[src/rtl/adc_pkg.sv]
// adc_pkg: shared FSM state encoding and tap counter width for adc_lane_align
package adc_pkg;
    localparam int TAPW = 8;
    typedef enum logic [3:0] {
        S_IDLE, S_DRESET, S_CAL, S_WAITCAL, S_CHECK,
        S_SLIP, S_INCDLY, S_SETTLE, S_NEXT, S_DONE
    } state_t;
endpackage

[src/rtl/adc_lane_align_if.sv]
// adc_lane_align_if: ADC lane alignment bus between the fabric and the aligner
// ADC_ALIGN_TAPOUT_EN adds the per-lane final tap readout.
interface adc_lane_align_if
    import adc_pkg::*;
#(
    parameter int NLANES = 8,
    parameter int WIDTH = 6
);
    logic start;
    logic [NLANES*WIDTH-1:0] data;
    logic [NLANES-1:0] busy;
    logic [NLANES-1:0] bs;
    logic [NLANES-1:0] dinc;
    logic drst;
    logic dcal;
    logic srst;
    logic [NLANES-1:0] lock;
    logic [NLANES-1:0] err;
    logic done;
`ifdef ADC_ALIGN_TAPOUT_EN
    logic [NLANES*TAPW-1:0] tap;
    modport master (output start, data, busy, input bs, dinc, drst, dcal, srst, lock, err, done, tap);
    modport slave (input start, data, busy, output bs, dinc, drst, dcal, srst, lock, err, done, tap);
`else
    modport master (output start, data, busy, input bs, dinc, drst, dcal, srst, lock, err, done);
    modport slave (input start, data, busy, output bs, dinc, drst, dcal, srst, lock, err, done);
`endif
endinterface

[src/rtl/adc_match_cnt.sv]
// adc_match_cnt: consecutive-match counter; term fires on the NCHECK-th match in a row
module adc_match_cnt #(
    parameter int NCHECK = 16
) (
    input  logic clk,
    input  logic rst,
    input  logic clr,
    input  logic match,
    output logic term
);
    localparam int CW = $clog2(NCHECK + 1);
    logic [CW-1:0] cnt;
    assign term = !clr && match && cnt == CW'(NCHECK - 1);
    always_ff @(posedge clk) begin
        cnt <= (rst || clr || !match || term) ? '0 : cnt + CW'(1);
    end
endmodule

[src/rtl/adc_lane_align.sv]
// adc_lane_align: per-lane bitslip/IODELAY training-word alignment sequencer
// Define ADC_ALIGN_TAPOUT_EN to expose the final tap count of each lane.
module adc_lane_align
    import adc_pkg::*;
#(
    parameter int NLANES = 8,
    parameter int WIDTH = 6,
    parameter logic [WIDTH-1:0] PATTERN = 6'b111000,
    parameter int SETTLE = 4,
    parameter int NCHECK = 16,
    parameter int MAXTAP = 63
) (
    input logic clk,
    input logic rst,
    adc_lane_align_if.slave bus
);
    localparam int LW = NLANES > 1 ? $clog2(NLANES) : 1;
    localparam int SW = $clog2(WIDTH);
    localparam int WW = $clog2(SETTLE + 1);
    state_t state, state_n;
    logic [LW-1:0] lane;
    logic [SW-1:0] slip;
    logic [TAPW-1:0] tap;
    logic [WW-1:0] wcnt;
    logic [NLANES-1:0] lock, err;
    logic [WIDTH-1:0] word;
    logic match, term, go, last_slip, last_tap, last_lane;
    assign word = bus.data[lane*WIDTH +: WIDTH];
    assign match = word == PATTERN;
    assign go = (state == S_IDLE || state == S_DONE) && bus.start;
    assign last_slip = slip == SW'(WIDTH - 1);
    assign last_tap = tap == TAPW'(MAXTAP);
    assign last_lane = lane == LW'(NLANES - 1);
    adc_match_cnt #(.NCHECK(NCHECK)) u_match_cnt (
        .clk(clk),
        .rst(rst),
        .clr(state != S_CHECK),
        .match(match),
        .term(term)
    );
    always_comb begin
        state_n = state;
        case (state)
            S_IDLE, S_DONE: state_n = go ? S_DRESET : state;
            S_DRESET:       state_n = S_CAL;
            S_CAL:          state_n = S_WAITCAL;
            S_WAITCAL:      state_n = (wcnt != '0 && bus.busy == '0) ? S_CHECK : S_WAITCAL;
            S_CHECK:        state_n = term ? S_NEXT : match ? S_CHECK : !last_slip ? S_SLIP : !last_tap ? S_INCDLY : S_NEXT;
            S_SLIP, S_INCDLY: state_n = S_SETTLE;
            S_SETTLE:       state_n = wcnt == WW'(SETTLE - 1) ? S_CHECK : S_SETTLE;
            S_NEXT:         state_n = last_lane ? S_DONE : S_CHECK;
            default:        state_n = S_IDLE;
        endcase
    end
    // wcnt doubles as the WAITCAL minimum-dwell flag and the SETTLE timer
    always_ff @(posedge clk) begin
        if (rst) begin
            state <= S_IDLE;
            lane <= '0;
            slip <= '0;
            tap <= '0;
            wcnt <= '0;
            lock <= '0;
            err <= '0;
        end else begin
            state <= state_n;
            wcnt <= state == S_SETTLE ? wcnt + WW'(1) : state == S_WAITCAL ? WW'(1) : '0;
            slip <= state == S_SLIP ? slip + SW'(1) : state inside {S_INCDLY, S_WAITCAL, S_NEXT} ? '0 : slip;
            tap <= state == S_INCDLY ? tap + TAPW'(1) : state inside {S_WAITCAL, S_NEXT} ? '0 : tap;
            lane <= go ? '0 : (state == S_NEXT && !last_lane) ? lane + LW'(1) : lane;
            lock <= go ? '0 : (state == S_CHECK && term) ? lock | (NLANES'(1) << lane) : lock;
            err <= go ? '0 : (state == S_CHECK && !match && last_slip && last_tap) ? err | (NLANES'(1) << lane) : err;
        end
    end
    assign bus.drst = state == S_DRESET;
    assign bus.srst = state == S_DRESET;
    assign bus.dcal = state == S_CAL;
    assign bus.done = state == S_DONE;
    assign bus.bs = state == S_SLIP ? NLANES'(1) << lane : '0;
    assign bus.dinc = state == S_INCDLY ? NLANES'(1) << lane : '0;
    assign bus.lock = lock;
    assign bus.err = err;
`ifdef ADC_ALIGN_TAPOUT_EN
    logic [NLANES*TAPW-1:0] tap_q;
    always_ff @(posedge clk) begin
        if (rst || go) tap_q <= '0;
        else if (state == S_NEXT) tap_q[lane*TAPW +: TAPW] <= tap;
    end
    assign bus.tap = tap_q;
`endif
endmodule

[src/flat_wrapper.sv]
// flat-port wrapper written by rule: the top's interface ports become plain ports
module adc_lane_align_flat import adc_pkg::*;
#(
    parameter int NLANES = 8,
    parameter int WIDTH = 6,
    parameter logic [WIDTH-1:0] PATTERN = 6'b111000,
    parameter int SETTLE = 4,
    parameter int NCHECK = 16,
    parameter int MAXTAP = 63
)
  (clk, rst, bus_start, bus_data, bus_busy, bus_bs, bus_dinc, bus_drst, bus_dcal, bus_srst, bus_lock, bus_err, bus_done);
  adc_lane_align_if #(.NLANES(NLANES), .WIDTH(WIDTH)) bus_i ();
  input logic clk;
  input logic rst;
  input wire logic [$bits(bus_i.start)-1:0] bus_start;
  input wire logic [$bits(bus_i.data)-1:0] bus_data;
  input wire logic [$bits(bus_i.busy)-1:0] bus_busy;
  output wire logic [$bits(bus_i.bs)-1:0] bus_bs;
  output wire logic [$bits(bus_i.dinc)-1:0] bus_dinc;
  output wire logic [$bits(bus_i.drst)-1:0] bus_drst;
  output wire logic [$bits(bus_i.dcal)-1:0] bus_dcal;
  output wire logic [$bits(bus_i.srst)-1:0] bus_srst;
  output wire logic [$bits(bus_i.lock)-1:0] bus_lock;
  output wire logic [$bits(bus_i.err)-1:0] bus_err;
  output wire logic [$bits(bus_i.done)-1:0] bus_done;
  assign bus_i.start = bus_start;
  assign bus_i.data = bus_data;
  assign bus_i.busy = bus_busy;
  assign bus_bs = bus_i.bs;
  assign bus_dinc = bus_i.dinc;
  assign bus_drst = bus_i.drst;
  assign bus_dcal = bus_i.dcal;
  assign bus_srst = bus_i.srst;
  assign bus_lock = bus_i.lock;
  assign bus_err = bus_i.err;
  assign bus_done = bus_i.done;
  adc_lane_align #(.NLANES(NLANES), .WIDTH(WIDTH), .PATTERN(PATTERN), .SETTLE(SETTLE), .NCHECK(NCHECK), .MAXTAP(MAXTAP)) u_core (.clk(clk), .rst(rst), .bus(bus_i));
endmodule
[config.mk]
export PLATFORM = ihp-sg13g2
export DESIGN_NAME = adc_lane_align_flat
export DESIGN_NICKNAME = d
export VERILOG_FILES = /design/src/rtl/adc_pkg.sv /design/src/rtl/adc_lane_align_if.sv /design/src/rtl/adc_match_cnt.sv /design/src/rtl/adc_lane_align.sv /design/src/flat_wrapper.sv
export SDC_FILE = /design/constraint.sdc
export NUM_CORES = 1
export LEC_CHECK = 0
export BUFFER_PORTS_ARGS = -buffer_cell sg13g2_buf_2
export CORE_AREA = 20 20 117 120
export CTS_CLUSTER_DIAMETER = 100
export DETAILED_ROUTE_END_ITERATION = 10
export DIE_AREA = 0 0 137 140
export PLACE_DENSITY = 0.8
export RECOVER_POWER = 25
export SYNTH_ARGS = -nofsm -noshare
export SYNTH_HDL_FRONTEND = slang
export SYNTH_SLANG_ARGS = --single-unit
[constraint.sdc]
create_clock -name clk -period 2.7 [get_ports clk]
set_clock_uncertainty 0.1 [all_clocks]
set_input_delay 0.54 -clock clk [delete_from_list [all_inputs] [get_ports clk]]
set_output_delay 0.54 -clock clk [all_outputs]
set_load 0.01 [all_outputs]
==> reports/results.txt, run 1 <==
Status = completed
Detailed Route Iter0 Violations = 149
Starting Density = 49.7%
Relative slew slack = 84.2%
Bufs on Longest Clock Path = 2
Distinct cell type count after synthesis = 33
Critical-path cell list = buf_1 -> buf_1 -> inv_1 -> nor2_1 -> nand2_1 -> nor2_1 -> buf_2
Final setup TNS = 0 ns
Largest cells by area after synthesis = dfrbpq_1, nor2_1, nand2_1, o21ai_1, a21oi_1
Setup bufs post-CTS = 0
Drc violations = 0
Final cell area excluding filler cells = 5750 sq um
Clock-pin slew on the worst setup and hold paths = 0.05 ns
Fill cells = 525
Final ANT Viol Nets = 0
Slew Viols, Final = 0
Power, Total = 1.53 mW
Syn Inst Count = 319
CP max stage cell = dfrbpq_1
Std-Cell Core Area = 9120 sq um
Logic gate share of total power = 22.6%
Critical Path RT = 2.06 ns
Placed inst area = 5620 sq um
Share of the synthesized area in the top cell type = 45.4%
R2r worst-path depth = 9
Post-CTS Hold Fix Bufs = 0
Sink Count = 42
# setup viols final = 0
Crit end category = output port
Multi-input logic area = 2210 sq um
Global-route wire length before repair = 16000 um
Top FF cell, synth = dfrbpq_1
Net Sw Frac = 25.0%
Register area = 2060 sq um
Max incr delay on CP = 0.23 ns
Yosys reg bits = 42
Pwr dens = 265 nW/um^2
Well Taps = 0
Clock root cell = buf_4
Biggest area consumer among synthesized cells = dfrbpq_1
Crit path DAT = 1.35 ns
Worst vdd ir = 2.69 mV
First drt pass iteration count = 4
Overflow after GRT = 0
Diode count = 0
DRT Wirelength = 10300 um
Largest net degree at the start of global routing = 9
Hold Crit Depth = 2
Maxcap violations = 0
Max FO, Critical Path = 7
Die W = 137 um
Ports = 95
Sequential power share = 59.3%
Period utilization = 73.8%
Vias = 2480
Reg2reg setup slack = 0.76 ns
Fmax = 0.502 GHz
Post-DP HPWL = 8590 um
Clock Power Share = 18.1%
Final hold violations = 0
IO Port Bufs = 94
Synth-to-Final Area Change = 26.9%
Row cnt = 25
GRT Total Usage = 7.34%
Pint = 1.14 mW
CTS buffer count = 9
Leak = 228 nW
Vias/cell = 5.31
Worst slew pin tran = 0.396 ns
CTS tree = done
Avg WL per Cell = 22.1 um
H-tree depth = 3
Vias in the first global route = 2445
Post-layout minimum cycle time = 1.99 ns
RSZ-0062 raised after global routing = no
Share of layout cells above drive strength 1 = 19.1%
Max-fanout violation count = 0
Worst skew pair latency = 0.23 ns
Sequential area share after synthesis = 45.4%
NumNets Final = 522
RePlAce Congestion = 0.578
Min-delay worst type = flip-flop to flip-flop
Yosys warns = 1
Post-cts sizing count = 0
Antenna violations before repair = 0
Die area = 19200 sq um
Syn_area_per_cell = 14.2 sq um
Die height = 140 um
CP Launch Type = flip-flop
Critical path class = flip-flop to output port
Post-Syn Area = 4530 sq um
Sw Pwr = 0.382 mW
final timing paths:
path	start	end
setup / recovery	u_core.lane[1]$_SDFFE_PP0P_	bus_dinc[3]
hold reg to reg	u_core.u_match_cnt.cnt[4]$_SDFF_PP0_	u_core.u_match_cnt.cnt[4]$_SDFF_PP0_
hold / removal	u_core.u_match_cnt.cnt[4]$_SDFF_PP0_	u_core.u_match_cnt.cnt[4]$_SDFF_PP0_
setup reg to reg	u_core.lane[1]$_SDFFE_PP0P_	u_core.bus.err[6]$_SDFFE_PP0P_
layout by cell type (no fill, tap or decap), types with 5 or more instances in the layout:
| master | synthesis | layout |
|---|---|---|
| nand2b_1 | 11 | 11 |
| nor3_1 | 13 | 13 |
| buf_1 | 11 | 32 |
| tiehi | 1 | 42 |
| nand3_1 | 12 | 12 |
| nor2b_1 | 8 | 8 |
| o21ai_1 | 30 | 30 |
| nand4_1 | 8 | 8 |
| xnor2_1 | 5 | 5 |
| buf_2 | 2 | 77 |
| nor2_1 | 56 | 56 |
| a21oi_1 | 25 | 25 |
| nand3b_1 | 6 | 6 |
| dfrbpq_1 | 42 | 42 |
| a22oi_1 | 6 | 6 |
| buf_4 | 2 | 9 |
| inv_1 | 13 | 19 |
| nand2_1 | 41 | 41 |
flip-flops by register name, indices dropped and copies added, names as in the netlist:
register,count
u_core.bus.err,8
u_core.bus.lock,8
u_core.tap,8
u_core.u_match_cnt.cnt,5
u_core.state,4
u_core.lane,3
u_core.slip,3
u_core.wcnt,3
critical path: cells and delay by family, from the launching register on:
kind / cells / cell delay [ns]
buffers and inverters: 4 / 0.54
DFF: 1 / 0.23
and+or+nand+nor: 3 / 0.35
cells in the mapped netlist (all sizes together), types with 3 or more instances:
| master | instances |
|---|---|
| nor2b | 9 |
| nand3b | 6 |
| or4 | 3 |
| o21ai | 30 |
| inv | 14 |
| buf | 17 |
| a21oi | 25 |
| and2 | 3 |
| nand2b | 11 |
| xnor2 | 5 |
| a21o | 3 |
| nor3 | 13 |
| a22oi | 6 |
| dfrbpq | 42 |
| nor2 | 56 |
| xor2 | 3 |
| nand2 | 41 |
| nor4 | 3 |
| nand3 | 12 |
| nand4 | 8 |
power groups by stage:
stage                     sequential, mW  clock, mW  combinational (mW)
after floorplan                    0.904          0               0.250
after global placement             0.915          0               0.334
after detailed placement           0.916          0               0.337
after CTS                          0.904      0.287               0.341
after global routing               0.907      0.308               0.383
final                              0.905      0.276               0.345
metrics by stage:
step | utilization, % | cells | setup slack, ns | hold slack [ns]
4_1_cts | 63.4 | 467 | 0.674 | 0.176
6_report | 63.0 | 467 | 0.707 | 0.176
3_5_place_dp | 61.6 | 452 | 0.754 | 0.163
3_3_place_gp | 61.6 | 452 | 0.788 | 0.158
5_1_grt | 63.0 | 467 | 0.527 | 0.199
2_1_floorplan | - | 360 | 1.11 | 0.150
metal layers:
metal,wire [um],global-route usage [%],vias to the layer above,part of all wire (%)
Metal1,-,-,1360,-
Metal2,6120,21.1,1063,59
Metal3,3850,9.80,57,37
Metal4,358,0.0493,0,3.5
Metal5,0,0,-,0
cell families (layout without fill, tap and decap cells):
logic type             Yosys count  count (layout)  share of synthesized area [%]
AND/OR/NAND/NOR                170             170                           31.9
other                            1              42                          0.160
multiplexers                     1               1                          0.401
AO/OA/AOI/OAI                   66              66                           13.9
XOR/XNOR                         8               8                           2.56
buffers and inverters           31             138                           5.65
flip-flops                      42              42                           45.4
final cells by class:
| type | count | share of cell area [%] |
|---|---|---|
| Clock buffer | 9 | 2.27 |
| Inverter | 14 | 1.42 |
| Sequential cell | 42 | 35.8 |
| Timing Repair Buffer | 109 | 16.2 |
| Tie cell | 42 | 5.30 |
| Multi-Input combinational cell | 245 | 38.4 |
| Clock inverter | 6 | 0.568 |
Power figures use the tool's default switching activity.
==> inputs of run 2 (changes only) <==
- ABC_AREA: not set -> 1
- CORE_AREA: 20 20 117 120 -> 20 20 119 122
- DIE_AREA: 0 0 137 140 -> 0 0 139 142
- clock period: 2.7 -> 2.1 ns (I/O delays scaled with it)
==> reports/results.txt, run 2 <==
H-tree depth = 3 (unchanged)
Net Sw Frac = 25.1% (was 25.0%)
CTS tree = done (unchanged)
Final setup TNS = 0 ns (unchanged)
Top Registers = u_core.bus.err (8), u_core.bus.lock (8), u_core.tap (8) (unchanged)
Share of the synthesized area in the top cell type = 43.1% (was 45.4%)
Synth-to-Final Area Change = 26.5% (was 26.9%)
Avg WL per Cell = 19.9 um (was 22.1 um)
Most frequent cells in the layout = buf_2, nor2_1, inv_1 (was buf_2, nor2_1, dfrbpq_1, tiehi, nand2_1)
Pint = 1.47 mW (was 1.14 mW)
Status = completed (unchanged)
Share of layout cells above drive strength 1 = 19.4% (was 19.1%)
Critical Path RT = 1.58 ns (was 2.06 ns)
Metal2 wire length = 5980 um (was 6120 um)
R2r worst-path depth = 12 (was 9)
Worst hold start = u_core.u_match_cnt.cnt[0]$_SDFF_PP0_ (was u_core.u_match_cnt.cnt[4]$_SDFF_PP0_)
Worst vdd ir = 12.2 mV (was 2.69 mV)
CP Launch Type = flip-flop (unchanged)
Post-DP HPWL = 9030 um (was 8590 um)
Crit path DAT = 1.32 ns (was 1.35 ns)
Sink Count = 42 (unchanged)
Drc violations = 0 (unchanged)
Hold Crit Depth = 1 (was 2)
Max-fanout violation count = 0 (unchanged)
WL Metal4 = 199 um (was 358 um)
Worst hold endpoint = u_core.u_match_cnt.cnt[0]$_SDFF_PP0_ (was u_core.u_match_cnt.cnt[4]$_SDFF_PP0_)
Well Taps = 0 (unchanged)
Min-delay worst type = flip-flop to flip-flop (unchanged)
CP max stage cell = dfrbpq_1 (unchanged)
CTS buffer count = 9 (unchanged)
Final cell area excluding filler cells = 6040 sq um (was 5750 sq um)
Period utilization = 87.6%
Yosys warns = 1 (unchanged)
Clock Power Share = 18.1% (about the same)
Syn Inst Count = 375 (was 319)
Largest net degree at the start of global routing = 9 (unchanged)
RR Startpoint = u_core.lane[0]$_SDFFE_PP0P_ (was u_core.lane[1]$_SDFFE_PP0P_)
Commonest non-fill, non-tap cell in the layout = buf_2 (unchanged)
Slew Viols, Final = 0 (unchanged)
Row cnt = 26 (was 25)
Yosys reg bits = 42 (unchanged)
Reg2reg setup slack = 0.37 ns (was 0.76 ns)
Post-Syn Area = 4780 sq um (was 4530 sq um)
Die height = 142 um (was 140 um)
Die W = 139 um (was 137 um)
Pwr dens = 324 nW/um^2 (was 265 nW/um^2)
Logic gate share of total power = 22.7% (was 22.6%)
Vias/cell = 5.10 (was 5.31)
GRT Total Usage = 7.39% (was 7.34%)
Vias = 2703 (was 2480)
Final hold violations = 0 (unchanged)
Synth top cells by count = nor2_1, inv_1, nand2_1 (was nor2_1, dfrbpq_1, nand2_1)
DR WL Metal3 = 4350 um (was 3850 um)
Die area = 19700 sq um (was 19200 sq um)
RR Endpoint = u_core.bus.err[5]$_SDFFE_PP0P_ (was u_core.bus.err[6]$_SDFFE_PP0P_)
Max FO, Critical Path = 7 (unchanged)
Top FF cell, synth = dfrbpq_1 (unchanged)
Vias in the first global route = 2722 (was 2445)
Max incr delay on CP = 0.22 ns (was 0.23 ns)
DRT Wirelength = 10500 um (was 10300 um)
Setup bufs post-CTS = 0 (unchanged)
Ports = 95 (unchanged)
Post-cts sizing count = 0 (unchanged)
Critical path class = flip-flop to output port (unchanged)
Post-layout minimum cycle time = 1.84 ns
Top-count cell post-synth = nor2_1 (unchanged)
Biggest area consumer among synthesized cells = dfrbpq_1 (unchanged)
NumNets Final = 585 (was 522)
First drt pass iteration count = 4 (unchanged)
Diode count = 0 (unchanged)
Global-route wire length before repair = 16500 um (was 16000 um)
Buf+Inv Stages, Crit Path = 5 (was 4)
Clock root cell = buf_4 (unchanged)
Starting Density = 49.4% (was 49.7%)
Crit end category = output port (unchanged)
Placed inst area = 5910 sq um (was 5620 sq um)
Antenna violations before repair = 0 (unchanged)
CP top delay family = buffers and inverters (unchanged)
Sequential area share after synthesis = 43.1% (was 45.4%)
Critical-path cell list = buf_1 -> inv_1 -> nor2_2 -> inv_1 -> nor2_1 -> inv_1 -> nor2_1 -> buf_2 (was buf_1 -> buf_1 -> inv_1 -> nor2_1 -> nand2_1 -> nor2_1 -> buf_2)
Relative slew slack = 89.6% (was 84.2%)
Worst slew pin tran = 0.260 ns (was 0.396 ns)
RSZ-0062 raised after global routing = no (unchanged)
Top Metal Used = Metal4 (unchanged)
Worst skew pair latency = 0.23 ns (about the same)
IO Port Bufs = 94 (unchanged)
Post-CTS Hold Fix Bufs = 0 (unchanged)
CP most frequent cell = inv_1
# setup viols final = 0 (unchanged)
RePlAce Congestion = 0.580 (was 0.578)
Maxcap violations = 0 (unchanged)
Detailed Route Iter0 Violations = 126 (was 149)
Leak = 243 nW (was 228 nW)
Std-Cell Core Area = 9670 sq um (was 9120 sq um)
Sw Pwr = 0.491 mW (was 0.382 mW)
Clock-pin slew on the worst setup and hold paths = 0.05 ns (about the same)
Overflow after GRT = 0 (unchanged)
Final ANT Viol Nets = 0 (unchanged)
Bufs on Longest Clock Path = 2 (unchanged)
Sequential power share = 59.2% (was 59.3%)
Distinct cell type count after synthesis = 27 (was 33)
Syn_area_per_cell = 12.7 sq um (was 14.2 sq um)
Fmax = 0.544 GHz
Largest cells by area after synthesis = dfrbpq_1, nor2_1, nand2_1, inv_1, a21oi_1 (was dfrbpq_1, nor2_1, nand2_1, o21ai_1, a21oi_1)
==> run 2: worst reg2reg max path, delay by kind of cell (launching register included) <==
| family | cells | stage delay, ns |
|---|---|---|
| simple gates | 8 | 0.67 |
| buf+inv | 3 | 0.48 |
| flops | 1 | 0.26 |
| compound gates | 1 | 0.09 |
==> run 2: worst max-delay path by stage <==
stage,cells past startpoint,startpoint,slack [ns],end
3_3_place_gp,12,u_core.lane[0]$_SDFFE_PP0P_,0.47,u_core.bus.err[5]$_SDFFE_PP0P_
6_report,8,u_core.lane[1]$_SDFFE_PP0P_,0.26,bus_dinc[2]
3_5_place_dp,11,u_core.lane[0]$_SDFFE_PP0P_,0.39,u_core.u_match_cnt.cnt[1]$_SDFF_PP0_
4_1_cts,8,u_core.lane[1]$_SDFFE_PP0P_,0.27,bus_dinc[2]
5_1_grt,8,u_core.lane[1]$_SDFFE_PP0P_,0.10,bus_bs[2]
2_1_floorplan,10,bus_data[26],0.67,u_core.u_match_cnt.cnt[1]$_SDFF_PP0_
==> run 2: stage by stage <==
stage | worst slack [ns] | instances | utilization, % | total power, mW | hold slack, ns
after detailed placement | 0.395 | 515 | 61.1 | 1.62 | 0.161
after global routing | 0.102 | 530 | 62.5 | 2.06 | 0.184
after global placement | 0.473 | 515 | 61.1 | 1.61 | 0.158
after CTS | 0.269 | 530 | 62.8 | 1.97 | 0.173
after floorplan | 0.673 | 416 | - | 1.49 | 0.146
final | 0.261 | 530 | 62.5 | 1.96 | 0.170
==> run 2: power groups by stage <==
stage               clock, mW  combinational (mW)  sequential (mW)
floorplan                   0               0.325             1.17
global placement            0               0.435             1.17
detailed placement          0               0.443             1.17
CTS                     0.364               0.445             1.16
global route            0.396               0.502             1.16
finish                  0.354               0.445             1.16
==> run 2: cell type report <==
cell class / count / area, sq um
Tie cell: 42 / 305
Timing Repair Buffer: 108 / 925
Clock inverter: 6 / 32.7
Multi-Input combinational cell: 260 / 2240
Inverter: 63 / 348
Sequential cell: 42 / 2060
Fill cell: 566 / 3630
Clock buffer: 9 / 131
==> run 2: cell families after synthesis <==
family	Yosys count	synth area share, %
other	1	0.152
buffers and inverters	72	9.83
and+or+nand+nor	211	36.9
AOI/OAI and AO/OA	47	9.45
xor gates and xnor gates	2	0.607
DFF	42	43.1
==> run 2: routing by layer <==
| layer | track usage (%) | vias to the layer above |
|---|---|---|
| Metal5 | 0 | - |
| Metal3 | 10.8 | 42 |
| Metal1 | - | 1489 |
| Metal2 | 20.1 | 1172 |
| Metal4 | 0 | 0 |
==> inputs of run 3 (changes only) <==
- PLACE_DENSITY: 0.8 -> not set
- PLACE_DENSITY_LB_ADDON: not set -> 0.05
==> reports/results.txt, run 3 (same netlist as run 2, synthesis figures left out) <==
Status = completed (unchanged)
Final hold violations = 0 (unchanged)
Post-cts sizing count = 0 (unchanged)
Top Registers = u_core.bus.err (8), u_core.bus.lock (8), u_core.tap (8) (unchanged)
Commonest non-fill, non-tap cell in the layout = buf_2 (unchanged)
Detailed Route Iter0 Violations = 121 (was 126)
Die height = 142 um (unchanged)
Worst Hold Margin = 0.170 ns (about the same)
Critical path class = flip-flop to output port (unchanged)
Share of layout cells above drive strength 1 = 19.4% (unchanged)
Fill cells = 589 (was 566)
Vias/cell = 5.03 (was 5.10)
Crit end category = output port (unchanged)
Die area = 19700 sq um (unchanged)
Worst slew pin tran = 0.250 ns (was 0.260 ns)
Pwr dens = 325 nW/um^2 (was 324 nW/um^2)
Largest net degree at the start of global routing = 9 (unchanged)
Post-CTS Hold Fix Bufs = 0 (unchanged)
Bufs on Longest Clock Path = 2 (unchanged)
Worst vdd ir = 2.80 mV (was 12.2 mV)
Maxcap violations = 0 (unchanged)
CP Launch Type = flip-flop (unchanged)
DR WL Metal3 = 4370 um (was 4350 um)
Crit path DAT = 1.21 ns (was 1.32 ns)
WL Metal4 = 148 um (was 199 um)
NumNets Final = 585 (unchanged)
Vias in the first global route = 2707 (was 2722)
Synth-to-Final Area Change = 26.5% (unchanged)
CTS buffer count = 9 (unchanged)
Most frequent cells in the layout = buf_2, nor2_1, inv_1 (unchanged)
Final ANT Viol Nets = 0 (unchanged)
Vias = 2665 (was 2703)
Global-route wire length before repair = 16900 um (was 16500 um)
DRT Wirelength = 10500 um (about the same)
Avg WL per Cell = 19.9 um (about the same)
Clock root cell = buf_4 (unchanged)
Well Taps = 0 (unchanged)
Overflow after GRT = 0 (unchanged)
Fmax = 0.579 GHz (was 0.544 GHz)
Post-DP HPWL = 8980 um (was 9030 um)
Starting Density = 49.4% (unchanged)
Slew Viols, Final = 0 (unchanged)
Post-layout minimum cycle time = 1.73 ns (was 1.84 ns)
Drc violations = 0 (unchanged)
GRT Total Usage = 7.60% (was 7.39%)
Top Metal Used = Metal4 (unchanged)
Sink Count = 42 (unchanged)
IO Port Bufs = 94 (unchanged)
Clock-pin slew on the worst setup and hold paths = 0.04 ns (was 0.05 ns)
RePlAce Congestion = 0.555 (was 0.580)
Worst skew pair latency = 0.23 ns (about the same)
Metal2 wire length = 6020 um (was 5980 um)
Setup bufs post-CTS = 0 (unchanged)
# setup viols final = 0 (unchanged)
RSZ-0062 raised after global routing = no (unchanged)
Die W = 139 um (unchanged)
Row cnt = 26 (unchanged)
Min-delay worst type = flip-flop to flip-flop (unchanged)
Ports = 95 (unchanged)
H-tree depth = 3 (unchanged)
First drt pass iteration count = 4 (unchanged)
Final setup TNS = 0 ns (unchanged)
Antenna violations before repair = 0 (unchanged)
Diode count = 0 (unchanged)
Max-fanout violation count = 0 (unchanged)
Max FO, Critical Path = 8 (was 7)
Std-Cell Core Area = 9670 sq um (unchanged)
Period utilization = 82.3% (was 87.6%)
CTS tree = done (unchanged)
Leak = 236 nW (was 243 nW)
Relative slew slack = 90.0% (was 89.6%)
Critical Path RT = 1.58 ns (about the same)
-- run 3: worst max-delay path: stages, from the launching register on --
cell      delay [ns]
dfrbpq_1        0.20
inv_1           0.04
nor2_1          0.08
inv_1           0.09
nor3_2          0.14
inv_2           0.05
buf_1           0.16
nor2_1          0.11
buf_2           0.11
-- run 3: metal layers --
layer | track usage [%] | up-vias
Metal1 | - | 1492
Metal2 | 20.7 | 1145
Metal3 | 11.0 | 28
Metal4 | 0.121 | 0
Metal5 | 0 | -
-- run 3: stage by stage --
stage | power (mW) | util, % | worst slack [ns] | instance area (sq um) | cells
2_1_floorplan | 1.49 | - | 0.673 | 5080 | 416
4_1_cts | 1.97 | 62.8 | 0.353 | 6070 | 530
3_3_place_gp | 1.61 | 61.1 | 0.446 | 5910 | 515
6_report | 1.96 | 62.5 | 0.372 | 6040 | 530
3_5_place_dp | 1.62 | 61.1 | 0.430 | 5910 | 515
5_1_grt | 2.06 | 62.5 | 0.224 | 6040 | 530
-- run 3: area by class of cell --
type                       instances  area [sq um]  share of cell area (%)
sequential                        42          2060                    34.0
tie                               42           305                    5.04
clock buffer                       9           131                    2.16
multi-input combinational        260          2240                    37.1
timing repair buffer             108           925                    15.3
inverter                          63           348                    5.76
clock inverter                     6          32.7                   0.540
-- run 3: worst paths after layout --
check / from / endpoint / slack (ns) / cells past startpoint
worst max-delay path: u_core.state[2]$_SDFFE_PP0P_ / bus_dinc[7] / 0.37 / 8
worst min-delay path: u_core.u_match_cnt.cnt[0]$_SDFF_PP0_ / u_core.u_match_cnt.cnt[0]$_SDFF_PP0_ / 0.17 / 1
worst max register to register: u_core.lane[0]$_SDFFE_PP0P_ / u_core.bus.err[5]$_SDFFE_PP0P_ / 0.43 / 12
worst min register to register: u_core.u_match_cnt.cnt[0]$_SDFF_PP0_ / u_core.u_match_cnt.cnt[0]$_SDFF_PP0_ / 0.17 / 1
-- run 3: report_power, final --
part	internal, mW	switching [mW]
sequential	1.14	0.0268
combinational	0.167	0.280
clock	0.166	0.187
total	1.47	0.494
